[src/rtl/adder_seq_pkg.sv]
// Shared types and helpers for the multi-cycle chunked adder.
// Imported by adder_seq and adder_chunk.
package adder_seq_pkg;

  typedef enum logic [1:0] {
    IDLE = 2'd0,
    CALC = 2'd1,
    DONE = 2'd2
  } state_t;

  function automatic int nchunk(input int width, input int chunk);
    return width / chunk;
  endfunction

endpackage

[src/rtl/adder_chunk.sv]
// Combinational ripple of CHUNK full-adder cells.
// Exposes carry into the top bit for overflow detection.
module adder_chunk
  import adder_seq_pkg::*;
#(
  parameter int CHUNK = 4
) (
  input  logic [CHUNK-1:0] a,
  input  logic [CHUNK-1:0] b,
  input  logic             cin,
  output logic [CHUNK-1:0] s,
  output logic             cout,
  output logic             c_msb
);

  logic [CHUNK:0] c;

  always_comb begin
    c    = '0;
    s    = '0;
    c[0] = cin;
    for (int i = 0; i < CHUNK; i++) begin
      s[i]   = a[i] ^ b[i] ^ c[i];
      c[i+1] = (a[i] & b[i]) | (c[i] & (a[i] ^ b[i]));
    end
  end

  assign cout  = c[CHUNK];
  assign c_msb = c[CHUNK-1];

endmodule

[src/rtl/adder_seq.sv]
// Multi-cycle add/sub/accumulate unit, CHUNK bits per cycle
// with a registered ripple carry and valid/ready on both sides.
module adder_seq
  import adder_seq_pkg::*;
#(
  parameter int WIDTH = 16,
  parameter int CHUNK = 4
) (
  input  logic             clk,
  input  logic             rst,
  input  logic             in_valid,
  output logic             in_ready,
  input  logic [WIDTH-1:0] a,
  input  logic [WIDTH-1:0] b,
  input  logic             cin,
  input  logic             sub,
  input  logic             acc,
  output logic             out_valid,
  input  logic             out_ready,
  output logic [WIDTH-1:0] s,
  output logic             cout,
  output logic             ovf
);

  localparam int NCHUNK = nchunk(WIDTH, CHUNK);
  localparam int IW     = (NCHUNK > 1) ? $clog2(NCHUNK) : 1;
  localparam logic [IW-1:0] LAST = IW'(NCHUNK - 1);

  if (WIDTH % CHUNK != 0) begin : g_bad_chunk
    $error("adder_seq: WIDTH must be a multiple of CHUNK");
  end

  state_t            state_q, state_d;
  logic [IW-1:0]     idx_q, idx_d;
  logic [WIDTH-1:0]  a_q, a_d;
  logic [WIDTH-1:0]  b_q, b_d;
  logic              c_q, c_d;
  logic [WIDTH-1:0]  s_q, s_d;
  logic              cout_q, cout_d;
  logic              ovf_q, ovf_d;
  logic [WIDTH-1:0]  acc_q, acc_d;

  logic [CHUNK-1:0]  ch_s;
  logic              ch_cout;
  logic              ch_msb;

  // Operands shift right so the active chunk is always the low slice
  adder_chunk #(.CHUNK(CHUNK)) u_chunk (
    .a     (a_q[CHUNK-1:0]),
    .b     (b_q[CHUNK-1:0]),
    .cin   (c_q),
    .s     (ch_s),
    .cout  (ch_cout),
    .c_msb (ch_msb)
  );

  always_comb begin
    state_d = state_q;
    idx_d   = idx_q;
    a_d     = a_q;
    b_d     = b_q;
    c_d     = c_q;
    s_d     = s_q;
    cout_d  = cout_q;
    ovf_d   = ovf_q;
    acc_d   = acc_q;
    unique case (state_q)
      IDLE: begin
        if (in_valid) begin
          a_d     = acc ? acc_q : a;
          b_d     = sub ? ~b : b;
          c_d     = sub ? ~cin : cin;
          idx_d   = '0;
          state_d = CALC;
        end
      end
      CALC: begin
        a_d = a_q >> CHUNK;
        b_d = b_q >> CHUNK;
        c_d = ch_cout;
        s_d[idx_q*CHUNK +: CHUNK] = ch_s;
        if (idx_q == LAST) begin
          cout_d  = ch_cout;
          ovf_d   = ch_msb ^ ch_cout;
          state_d = DONE;
        end else begin
          idx_d = idx_q + 1'b1;
        end
      end
      DONE: begin
        if (out_ready) begin
          acc_d   = s_q;
          state_d = IDLE;
        end
      end
      default: state_d = IDLE;
    endcase
  end

  always_ff @(posedge clk or negedge rst) begin
    if (!rst) begin
      state_q <= IDLE;
      idx_q   <= '0;
      a_q     <= '0;
      b_q     <= '0;
      c_q     <= 1'b0;
      s_q     <= '0;
      cout_q  <= 1'b0;
      ovf_q   <= 1'b0;
      acc_q   <= '0;
    end else begin
      state_q <= state_d;
      idx_q   <= idx_d;
      a_q     <= a_d;
      b_q     <= b_d;
      c_q     <= c_d;
      s_q     <= s_d;
      cout_q  <= cout_d;
      ovf_q   <= ovf_d;
      acc_q   <= acc_d;
    end
  end

  assign in_ready  = (state_q == IDLE);
  assign out_valid = (state_q == DONE);
  assign s         = s_q;
  assign cout      = out_valid & cout_q;
  assign ovf       = out_valid & ovf_q;

endmodule

[config.mk]
export PLATFORM = asap7
export DESIGN_NAME = adder_seq
export DESIGN_NICKNAME = d
export VERILOG_FILES = /design/src/rtl/adder_seq_pkg.sv /design/src/rtl/adder_chunk.sv /design/src/rtl/adder_seq.sv
export SDC_FILE = /design/constraint.sdc
export NUM_CORES = 1
export LEC_CHECK = 0
export BUFFER_PORTS_ARGS = -buffer_cell BUFx2_ASAP7_75t_R
export CELL_PAD_IN_SITES_DETAIL_PLACEMENT = 1
export CELL_PAD_IN_SITES_GLOBAL_PLACEMENT = 1
export CORE_MARGIN = 1.5
export CORE_UTILIZATION = 40
export CORNER = TC
export CTS_BUF_LIST = BUFx4_ASAP7_75t_R BUFx8_ASAP7_75t_R
export CTS_CLUSTER_DIAMETER = 25
export DETAILED_ROUTE_END_ITERATION = 10
export MAX_ROUTING_LAYER = M5
export PLACE_DENSITY = 0.71
export REMOVE_ABC_BUFFERS = 1
export SYNTH_ARGS = -nofsm -noshare
export SYNTH_HDL_FRONTEND = slang
export SYNTH_SLANG_ARGS = --single-unit
export TNS_END_PERCENT = 5
[constraint.sdc]
# times in ps, capacitances in fF
create_clock -name clk -period 285 [get_ports clk]
set_input_delay 28.5 -clock clk [delete_from_list [all_inputs] [get_ports clk]]
set_output_delay 28.5 -clock clk [all_outputs]
set_load 5 [all_outputs]
==> impl_metrics.csv, run 1 <==
group,metric,value,unit
outcome,outcome,"complete, but fails checks",
outcome,violations,"negative setup slack",
sta,fin_ws,-35.5,ps
logic_synthesis,synth-seq-cells,71,
detailed_routing,drtIter0Drc,110,
finish,antennaDiodeCount,0,
sta,rsz0062_at_grt,"yes",
sta,finalSetupTns,-195,ps
worst_setup_path,end_kind,"register",
floorplan,fp.coreArea,131,sq um
global_routing,grt.overflow.total,0,
hold_path,hold_end,"a_q[15]",
floorplan,die_h,14.6,um
hold_path,holdPathStages,4,
sta,fmax,3120,MHz
worst_setup_path,slowest_delay,70,ps
cts,cts_sinks,71,
detailed_routing,viasPerCell,6.39,
sta,worst_clock_skew,3.94,ps
logic_synthesis,syn_area,53.7,sq um
cts,root_buffer,"BUFx4",
logic_synthesis,syn_inst,327,
finish,drive_above_1_share,42.3,%
worst_setup_path,critPathBufInv,2,
detailed_routing,dr_wl_m3,563,um
detailed_routing,maxUsedRoutingLayer,"M5",
sta,tightest_slew,137,ps
placed_design,globalplace.congestion,0.562,
run,cap_violations,0,
worst_setup_path,cp_cell_sequence,"FAx1 > FAx1 > FAx1 > INVx1 > FAx1 > BUFx3 > OA21x2",
cts,htree_levels,3,
cts,cts_buffer_depth,2,
floorplan,initial_core_util,40.9,%
sta,setup_viol_count_final,7,
floorplan,dieArea,213,sq um
global_routing,grt_pass1_vias,3517,
cts,cts_resized,0,
sta,final_hold_viol_count,0,
detailed_routing,drt-pass1-iter-count,4,
hold_path,hold_path_class,"input pin to register",
worst_setup_path,cp_top_family,"adder cells",
detailed_routing,wirelength,1.14,mm
pwr,vdd.ir_drop.worst,5.12,mV
finish,final_net_count,509,
finish,regArea,26.9,sq um
pwr,p_total,1.52,mW
logic_synthesis,yosys_warnings,1,
worst_setup_path,reg2reg_from,"a_q[0]",
detailed_routing,drt-wirelength-per-cell,2.06,um
detailed_routing,drc,0,
logic_synthesis,synth.avg_cell_area,0.164,sq um
sta,max_slew_margin,57.3,%
global_routing,grt_first_pass_wirelength,1.82,mm
cts,numCtsBuffers,9,
pwr,leakagePower,40.5,nW
worst_setup_path,arrival,365,ps
placed_design,port_buffers,58,
placed_design,dp_hpwl,820,um
logic_synthesis,ys_seq_area_share,50.2,%
worst_setup_path,r2r_slack,-35,ps
detailed_routing,ant_nets,0,
finish,multi_input_area,22.7,sq um
global_routing,grt_usage,8.86,%
detailed_routing,wirelength_m2,459,um
floorplan,rows,42,
floorplan,boundaryPins,59,
finish,syn_to_final_growth,20.3,%
finish,fill_cells,855,
worst_setup_path,critPathMostFrequentCell,"FAx1",
sta,post-route-period-util,112,%
detailed_routing,vias,3549,
cts,clk_latency,63,ps
hold_path,holdCritStartpoint,"a[15]",
sta,finalMaxSlewViolations,0,
worst_setup_path,worst_ep_required_time,330,ps
cts,clk_pin_slew,23,ps
worst_setup_path,crit_type,"register to register",
floorplan,fp.dieW,14.6,um
worst_setup_path,r2r_cells,7,
logic_synthesis,synth_cell_types,30,
worst_setup_path,start_kind,"register",
pwr,power_density,23600,nW/um^2
detailed_routing,m4WireLength,61,um
cts,cts_tree,"done",
finish,utilization,49.3,%
global_routing,grt_max_degree,37,
worst_setup_path,critPathSlowestCell,"DFFASRHQNx1",
worst_setup_path,crit_fanout,4,
worst_setup_path,r2r-end,"s[7]",
sta,fin_crit,320,ps
[how the worst max path moves through the flow]
stage                     depth (start not counted)    end    from
after floorplan                                   6  s[11]  a_q[0]
after global placement                            6  s[15]  b_q[0]
after detailed placement                          6   s[7]  b_q[0]
after CTS                                         7   s[7]  b_q[0]
after global routing                              7   s[7]  a_q[0]
final                                             7   s[7]  a_q[0]
[metrics by stage]
stage / setup slack [ps] / instances / area (sq um) / hold slack, ps
3_3_place_gp: -55.5 / 530 / 62.4 / 48.7
5_1_grt: -45.4 / 555 / 64.5 / 0.479
3_5_place_dp: -66.4 / 530 / 62.4 / 49.2
6_report: -35.5 / 555 / 64.5 / 1.74
4_1_cts: -40.5 / 555 / 64.5 / 0.158
2_1_floorplan: -23.3 / 376 / 54.6 / 7.34
[flip-flops by register name, summed over array words and instances, names as in the netlist]
register and count:
ovf_q 1, idx_q 2, s 16, state_q 2, c_q 1, cout_q 1, acc_q 16, a_q 16
b_q 16
[layout by cell type, fill, tap and decap left out, types with 2 or more instances in the layout]
master	count
INVx3	3
OR3x1	2
AOI21x1	16
FAx1	4
OR4x1	3
NAND2x1	34
NAND2x2	4
OAI21x1	6
INVx1	37
BUFx3	12
AND3x1	2
DFFASRHQNx1	71
BUFx2	66
OA222x2	13
TIEHIx1	71
OA211x2	11
BUFx4	10
OAI22x1	18
AND2x2	18
INVx2	3
INVx4	2
OR2x2	4
NOR2x1	2
XNOR2x2	17
OA21x2	31
AO21x1	6
[where the power goes]
group	switching (mW)	internal [mW]
Combinational	0.394	0.348
Sequential	0.119	0.482
Clock	0.108	0.0708
[cells in the mapped netlist]
| cell type | n | share of area, % |
|---|---|---|
| DFFASRHQNx1 | 71 | 50 |
| INVx1 | 37 | 3.0 |
| NAND2x1 | 34 | 5.5 |
| OA21x2 | 31 | 5.9 |
| AND2x2 | 18 | 2.9 |
| OAI22x1 | 18 | 4.9 |
| XNOR2x2 | 17 | 5.1 |
| AOI21x1 | 16 | 3.5 |
| OA222x2 | 13 | 4.2 |
| BUFx2 | 11 | 1.5 |
| OA211x2 | 11 | 2.4 |
| AO21x1 | 6 | 0.98 |
| OAI21x1 | 6 | 1.3 |
| BUFx3 | 5 | 0.82 |
| BUFx6f | 4 | 1.1 |
| FAx1 | 4 | 1.5 |
| NAND2x2 | 4 | 1.1 |
| OR2x2 | 4 | 0.65 |
| OR4x1 | 3 | 0.57 |
| AND3x1 | 2 | 0.33 |
| NOR2x1 | 2 | 0.33 |
| OR3x1 | 2 | 0.33 |
| AND2x4 | 1 | 0.27 |
| BUFx12f | 1 | 0.49 |
| INVx2 | 1 | 0.11 |
| INVx3 | 1 | 0.14 |
| INVx8 | 1 | 0.27 |
| OR4x2 | 1 | 0.22 |
| TIEHIx1 | 1 | 0.082 |
| XOR2x2 | 1 | 0.30 |
[kinds of logic (layout without fill, tap and decap cells)]
logic type / Yosys count / in the layout / synth area share [%]
AOI/OAI and AO/OA: 101 / 101 / 23.2
and+or+nand+nor: 71 / 71 / 12.3
buffers and inverters: 61 / 135 / 7.42
other: 1 / 71 / 0.0815
adders and majority gates: 4 / 4 / 1.52
DFF: 71 / 71 / 50.2
xor gates and xnor gates: 18 / 18 / 5.38
[worst reg2reg max path, stage by stage, from the launching register on]
cell and delay, ps:
DFFASRHQNx1 70, FAx1 34, FAx1 39, FAx1 33, INVx1 21, FAx1 53
BUFx3 28, OA21x2 24
[per-layer routing]
layer / GRT usage, % / vias to the layer above
M1: - / 1302
M5: 3.09 / 0
M3: 13.5 / 149
M7: - / -
M6: - / 0
M2: 15.4 / 2052
M4: 1.32 / 46
[cell type report]
class,instances,area share (%)
clock inverters,6,0.678
well taps,84,3.79
tie cells,71,4.81
multi-input cells,194,35.2
inverters,40,2.94
flip-flops and latches,71,41.7
clock buffers,10,1.58
repair buffers,79,9.31
[repair_timing]
action / CTS / global route
hold buffers: 8 / 0
pin swaps: 2 / 4
cloned: 0 / 0
endpoints found under the setup margin: 7 / 14
endpoints found under the hold margin: 32 / 0
setup buffers: 1 / 0
Note: power is estimated with default switching activity, not from simulation.
==> run 2: changes to the inputs <==
CORE_UTILIZATION = 44   (was 40)
PLACE_DENSITY = 0.76   (was 0.71)
SYNTH_HIERARCHICAL = 1   (was unset)
SYNTH_MINIMUM_KEEP_SIZE = 0   (was unset)
==> impl_metrics.csv, run 2 <==
group,metric,value,unit
floorplan,dieArea,200,sq um
pwr,power_switching,0.703,mW
placed_design,dp_hpwl,812,um
global_routing,grt_first_pass_wirelength,1.78,mm
finish,antennaDiodeCount,0,
sta,worst_clock_skew,3.96,ps
sta,tightest_slew,142,ps
detailed_routing,viasPerCell,6.36,
detailed_routing,vias,3573,
cts,clk_latency,62,ps
worst_setup_path,cp_top_family,"adder cells",
pwr,switching_share,43.0,%
detailed_routing,drt-wirelength-per-cell,1.96,um
global_routing,grt_max_degree,72,
global_routing,grt.overflow.total,0,
detailed_routing,dr_wl_m3,535,um
detailed_routing,drc,0,
worst_setup_path,worst_ep_required_time,331,ps
worst_setup_path,cp_cell_sequence,"INVx1 > FAx1 > INVx3 > FAx1 > INVx3 > FAx1 > INVx3 > FAx1 > INVx3 > OA21x2",
pwr,leakagePower,40.0,nW
logic_synthesis,synth_top_cell_by_area,"DFFASRHQNx1",
logic_synthesis,synth_top_area_share,49.3,%
outcome,violations,"negative hold slack, negative setup slack",
finish,fill_cells,829,
detailed_routing,m4WireLength,71,um
worst_setup_path,reg2reg_from,"a_q[0]",
global_routing,grt_usage,9.18,%
finish,stdcell_count,562,
logic_synthesis,synth-seq-cells,71,
worst_setup_path,end_kind,"register",
sta,max_slew_margin,55.8,%
worst_setup_path,crit_fanout,4,
logic_synthesis,ys_seq_area_share,49.3,%
logic_synthesis,synth_cell_types,28,
floorplan,fp.coreArea,120,sq um
pwr,seq_power_share,38.4,%
cts,postCtsSetupRepairBufs,0,
cts,cts_tree,"done",
cts,numCtsBuffers,9,
worst_setup_path,critPathBufInv,5,
worst_setup_path,r2r_slack,-62,ps
worst_setup_path,r2r_cells,10,
cts,root_buffer,"BUFx4",
sta,fmax,2880,MHz
sta,fin_ws,-62.5,ps
hold_path,hold_path_class,"input pin to async pin",
cts,cts_buffer_depth,2,
worst_setup_path,start_kind,"register",
finish,regArea,26.9,sq um
floorplan,rows,40,
detailed_routing,wirelength,1.10,mm
logic_synthesis,synth.avg_cell_area,0.163,sq um
pwr,vdd.ir_drop.worst,9.09,mV
sta,post-route-period-util,122,%
pwr,intPower,0.933,mW
floorplan,fp.dieW,14.1,um
worst_setup_path,arrival,393,ps
finish,final_cell_mix,"71 x DFFASRHQNx1, 71 x TIEHIx1, 67 x BUFx2",
logic_synthesis,syn_area,54.6,sq um
detailed_routing,wirelength_m2,441,um
pwr,power_frac_comb,51.0,%
placed_design,placed_cells,537,
worst_setup_path,crit_type,"register to register",
sta,rsz0062_at_grt,"yes",
logic_synthesis,synth.area.top_cells,"DFFASRHQNx1 49%, AO221x1 6.7%, OAI21x1 5.8%, XNOR2x2 5.0%, OA21x2 4.3%",
logic_synthesis,yosys_warnings,33,
cts,cts_sinks,71,
logic_synthesis,syn_inst,336,
logic_synthesis,netlist_top_cells_count,"71 x DFFASRHQNx1, 29 x INVx1, 27 x OAI21x1, 26 x NAND2x1, 25 x AO221x1",
sta,fin_crit,347,ps
sta,hold_slack,-0.259,ps
floorplan,boundaryPins,59,
logic_synthesis,ys.flop_type,"DFFASRHQNx1",
worst_setup_path,slowest_delay,69,ps
cts,htree_levels,3,
detailed_routing,drtIter0Drc,86,
detailed_routing,ant_nets,0,
detailed_routing,drt-pass1-iter-count,6,
floorplan,initial_core_util,45.5,%
logic_synthesis,yosys.cell_count.top_type,"DFFASRHQNx1",
run,cap_violations,0,
finish,final_net_count,521,
floorplan,die_h,14.1,um
placed_design,globalplace.congestion,0.558,
finish,drive_above_1_share,36.1,%
pwr,power_density,25000,nW/um^2
outcome,outcome,"complete, but fails checks",
worst_setup_path,r2r-end,"s[7]",
pwr,clkPwrFrac,10.5,%
finish,multi_input_area,23.2,sq um
sta,final_hold_viol_count,1,
global_routing,grt_pass1_vias,3558,
finish,syn_to_final_growth,19.9,%
sta,setup_viol_count_final,11,
sta,finalMaxSlewViolations,0,
worst_setup_path,crit_path_start,"a_q[0]",
placed_design,port_buffers,58,
worst_setup_path,critPathSlowestCell,"FAx1",
logic_synthesis,async_flop_share,100,%
cts,clk_pin_slew,23,ps
==> run 2: changes by cell type after synthesis, moves of 10 or more <==
cell and change:
NOR2x1 +12, OA222x2 -13, OA211x2 -11, OAI22x1 -10
OAI21x1 +21, AO221x1 +25
==> run 2: worst max path at each step <==
stage	end	cells past startpoint	slack (ps)
3_5_place_dp	s[7]	10	-67
2_1_floorplan	s[11]	10	-38
6_report	s[7]	10	-62
3_3_place_gp	s[11]	10	-60
4_1_cts	s[7]	10	-70
5_1_grt	s[15]	10	-79
==> run 2: cells by family after synthesis <==
logic type | after synthesis | synth area share, %
AO/OA/AOI/OAI | 113 | 24.6
flip-flops | 71 | 49.3
AND/OR/NAND/NOR | 66 | 10.9
buffers and inverters | 63 | 8.38
XOR/XNOR | 18 | 5.28
adder cells (fa/ha/maj) | 4 | 1.49
other | 1 | 0.0801
==> run 2: layout make-up <==
cell class / count / area share, %
Multi-Input combinational cell: 201 / 35.3
Tap cell: 80 / 3.56
Timing Repair Buffer: 84 / 9.99
Sequential cell: 71 / 41.1
Clock inverter: 6 / 0.690
Tie cell: 71 / 4.74
Inverter: 40 / 3.18
Clock buffer: 9 / 1.40
==> run 2: stage by stage <==
step | TNS [ps] | total power, mW | worst slack [ps] | area (sq um) | util (%)
after CTS | -484 | 1.65 | -70.2 | 65.5 | 54.5
after detailed placement | -448 | 1.48 | -66.6 | 63.3 | 52.7
after global placement | -398 | 1.46 | -59.8 | 63.3 | 52.7
after floorplan | -251 | 1.26 | -37.6 | 55.2 | -
final | -412 | 1.64 | -62.5 | 65.5 | 54.5
after global routing | -582 | 1.71 | -79.5 | 65.5 | 54.5
==> run 2: power by group through the flow <==
stage	Sequential [mW]	Combinational, mW	Clock [mW]
final	0.629	0.835	0.172
after global routing	0.640	0.883	0.183
after CTS	0.631	0.844	0.174
after detailed placement	0.640	0.836	0
after global placement	0.637	0.827	0
after floorplan	0.622	0.641	0
==> run 2: tightest hold or removal path, delay by kind of cell <==
family	cells	cell delay, ps
buf+inv	3	67
==> run 2: routing by layer <==
layer  vias to the layer above  GRT usage (%)  share of wire [%]
M1                        1333              -                  -
M2                        2022           16.6                 40
M3                         179           13.7                 49
M4                          39           1.16                6.4
M5                           0           3.07                4.8
M6                           0              -                  0
M7                           -              -                  0
==> run 2: what timing repair did <==
item | in CTS | in global routing
gates cloned | 0 | 0
pin swaps | 2 | 1
hold buffers | 10 | 0
endpoints found under the setup margin | 14 | 13
hold endpoints to repair | 79 | 0
gates resized for setup | 1 | 1
==> run 3: changes to the inputs <==
PLACE_DENSITY = 0.83   (was 0.76)
==> impl_metrics.csv, run 3 (synthesized netlist as in run 2, its figures left out) <==
group,metric,value,unit
worst_setup_path,critPathBufInv,5,
sta,worst_clock_skew,4.52,ps
sta,tightest_slew,115,ps
placed_design,globalplace.congestion,0.571,
global_routing,grt_pass1_vias,3626,
worst_setup_path,cp_cell_sequence,"INVx1 > FAx1 > INVx3 > FAx1 > INVx3 > FAx1 > INVx3 > FAx1 > INVx3 > OA21x2",
global_routing,grt_first_pass_wirelength,1.84,mm
worst_setup_path,end_kind,"register",
cts,htree_levels,3,
worst_setup_path,crit_fanout,4,
global_routing,grt_usage,9.54,%
floorplan,initial_core_util,45.5,%
finish,fill_cells,837,
worst_setup_path,critPathSlowestCell,"FAx1",
floorplan,rows,40,
worst_setup_path,slowest_delay,65,ps
finish,drive_above_1_share,36.4,%
detailed_routing,drt-wirelength-per-cell,2.02,um
floorplan,dieArea,200,sq um
placed_design,port_buffers,58,
worst_setup_path,worst_ep_required_time,331,ps
detailed_routing,dr_wl_m3,575,um
placed_design,dp_hpwl,868,um
cts,clk_pin_slew,23,ps
sta,finalMaxSlewViolations,0,
global_routing,grt.overflow.total,0,
sta,rsz0062_at_grt,"yes",
pwr,vdd.ir_drop.worst,9.86,mV
cts,numCtsBuffers,9,
finish,syn_to_final_growth,19.9,%
cts,clk_latency,63,ps
global_routing,grt_max_degree,54,
sta,max_slew_margin,64.0,%
detailed_routing,ant_nets,0,
sta,fmax,2920,MHz
finish,final_net_count,521,
sta,setup_viol_count_final,11,
sta,post-route-period-util,120,%
cts,cts_sinks,71,
sta,finalSetupTns,-393,ps
sta,fin_ws,-57.5,ps
run,cap_violations,0,
floorplan,boundaryPins,59,
outcome,outcome,"complete, but fails checks",
worst_setup_path,crit_type,"register to register",
outcome,violations,"negative setup slack",
sta,fin_crit,342,ps
detailed_routing,wirelength_m2,434,um
hold_path,hold_path_class,"input pin to register",
finish,final_cell_mix,"71 x DFFASRHQNx1, 71 x TIEHIx1, 69 x BUFx2",
cts,root_buffer,"BUFx4",
detailed_routing,drt-pass1-iter-count,4,
floorplan,die_h,14.1,um
detailed_routing,vias,3658,
worst_setup_path,arrival,388,ps
finish,antennaDiodeCount,0,
cts,cts_buffer_depth,2,
detailed_routing,viasPerCell,6.50,
placed_design,dp_slack,-58.1,ps
detailed_routing,drtIter0Drc,141,
floorplan,fp.coreArea,120,sq um
cts,cts_tree,"done",
detailed_routing,m4WireLength,83,um
detailed_routing,wirelength,1.14,mm
pwr,leakagePower,40.0,nW
floorplan,fp.dieW,14.1,um
pwr,power_density,24900,nW/um^2
sta,final_hold_viol_count,0,
worst_setup_path,cp_top_family,"adder cells",
detailed_routing,drc,0,
worst_setup_path,start_kind,"register",
run 3: cell count changes in the layout (fill, tap and decap cells not counted), sizes merged:
cell	before	now
BUF	93	94
run 3: timing repair:
item	4_1_cts	5_1_grt
hold buffers	11	1
endpoints found under the setup margin	14	13
gates resized for setup	2	1
pin swaps	0	0
setup buffers	0	0
endpoints found under the hold margin	26	2
run 3: power breakdown:
| group | internal, mW | switching (mW) |
|---|---|---|
| Clock | 0.0707 | 0.107 |
| Sequential | 0.508 | 0.123 |
| Combinational | 0.346 | 0.475 |
| Total | 0.925 | 0.705 |
run 3: through the flow:
stage / hold slack (ps) / cell area, sq um / power, mW / util [%] / instances
detailed placement: 43.8 / 63.1 / 1.46 / 52.5 / 535
floorplan: 7.34 / 55.2 / 1.26 / - / 383
global placement: 43.0 / 63.1 / 1.44 / 52.5 / 535
global route: 1.91 / 65.5 / 1.69 / 54.5 / 563
finish: 2.92 / 65.5 / 1.63 / 54.5 / 563
CTS: 1.41 / 65.4 / 1.64 / 54.5 / 562
run 3: tightest hold or removal path: stages:
cell     delay, ps
BUFx2           16
NAND2x1         10
OA21x2          19
OAI22x1          8
run 3: path summary, 6_finish.rpt:
| check | startpoint | to | slack, ps | cells after the start |
|---|---|---|---|---|
| worst max-delay path | a_q[0] | s[15] | -57 | 10 |
| worst min-delay path | a[14] | a_q[14] | 3 | 4 |
| worst max register to register | a_q[0] | s[15] | -57 | 10 |
| worst min register to register | b_q[13] | b_q[13] | 55 | 1 |
| max in group asynchronous | rst | state_q[1] | 233 | 4 |
| min in group asynchronous | rst | a_q[4] | 15 | 4 |
run 3: layer usage:
layer | part of all wire (%) | global-route usage [%] | vias up
M7 | 0 | - | -
M6 | 0 | - | 0
M5 | 4.0 | 2.51 | 0
M4 | 7.3 | 1.92 | 41
M3 | 50 | 15.1 | 208
M2 | 38 | 16.1 | 2075
M1 | - | - | 1334
run 3: area by class of cell:
type	instances	area, sq um	area share [%]
repair buffers	84	6.46	9.86
multi-input cells	201	23.2	35.3
clock buffers	10	1.02	1.56
clock inverters	6	0.437	0.668
well taps	80	2.33	3.56
tie cells	71	3.11	4.74
flip-flops and latches	71	26.9	41.1
inverters	40	2.10	3.20
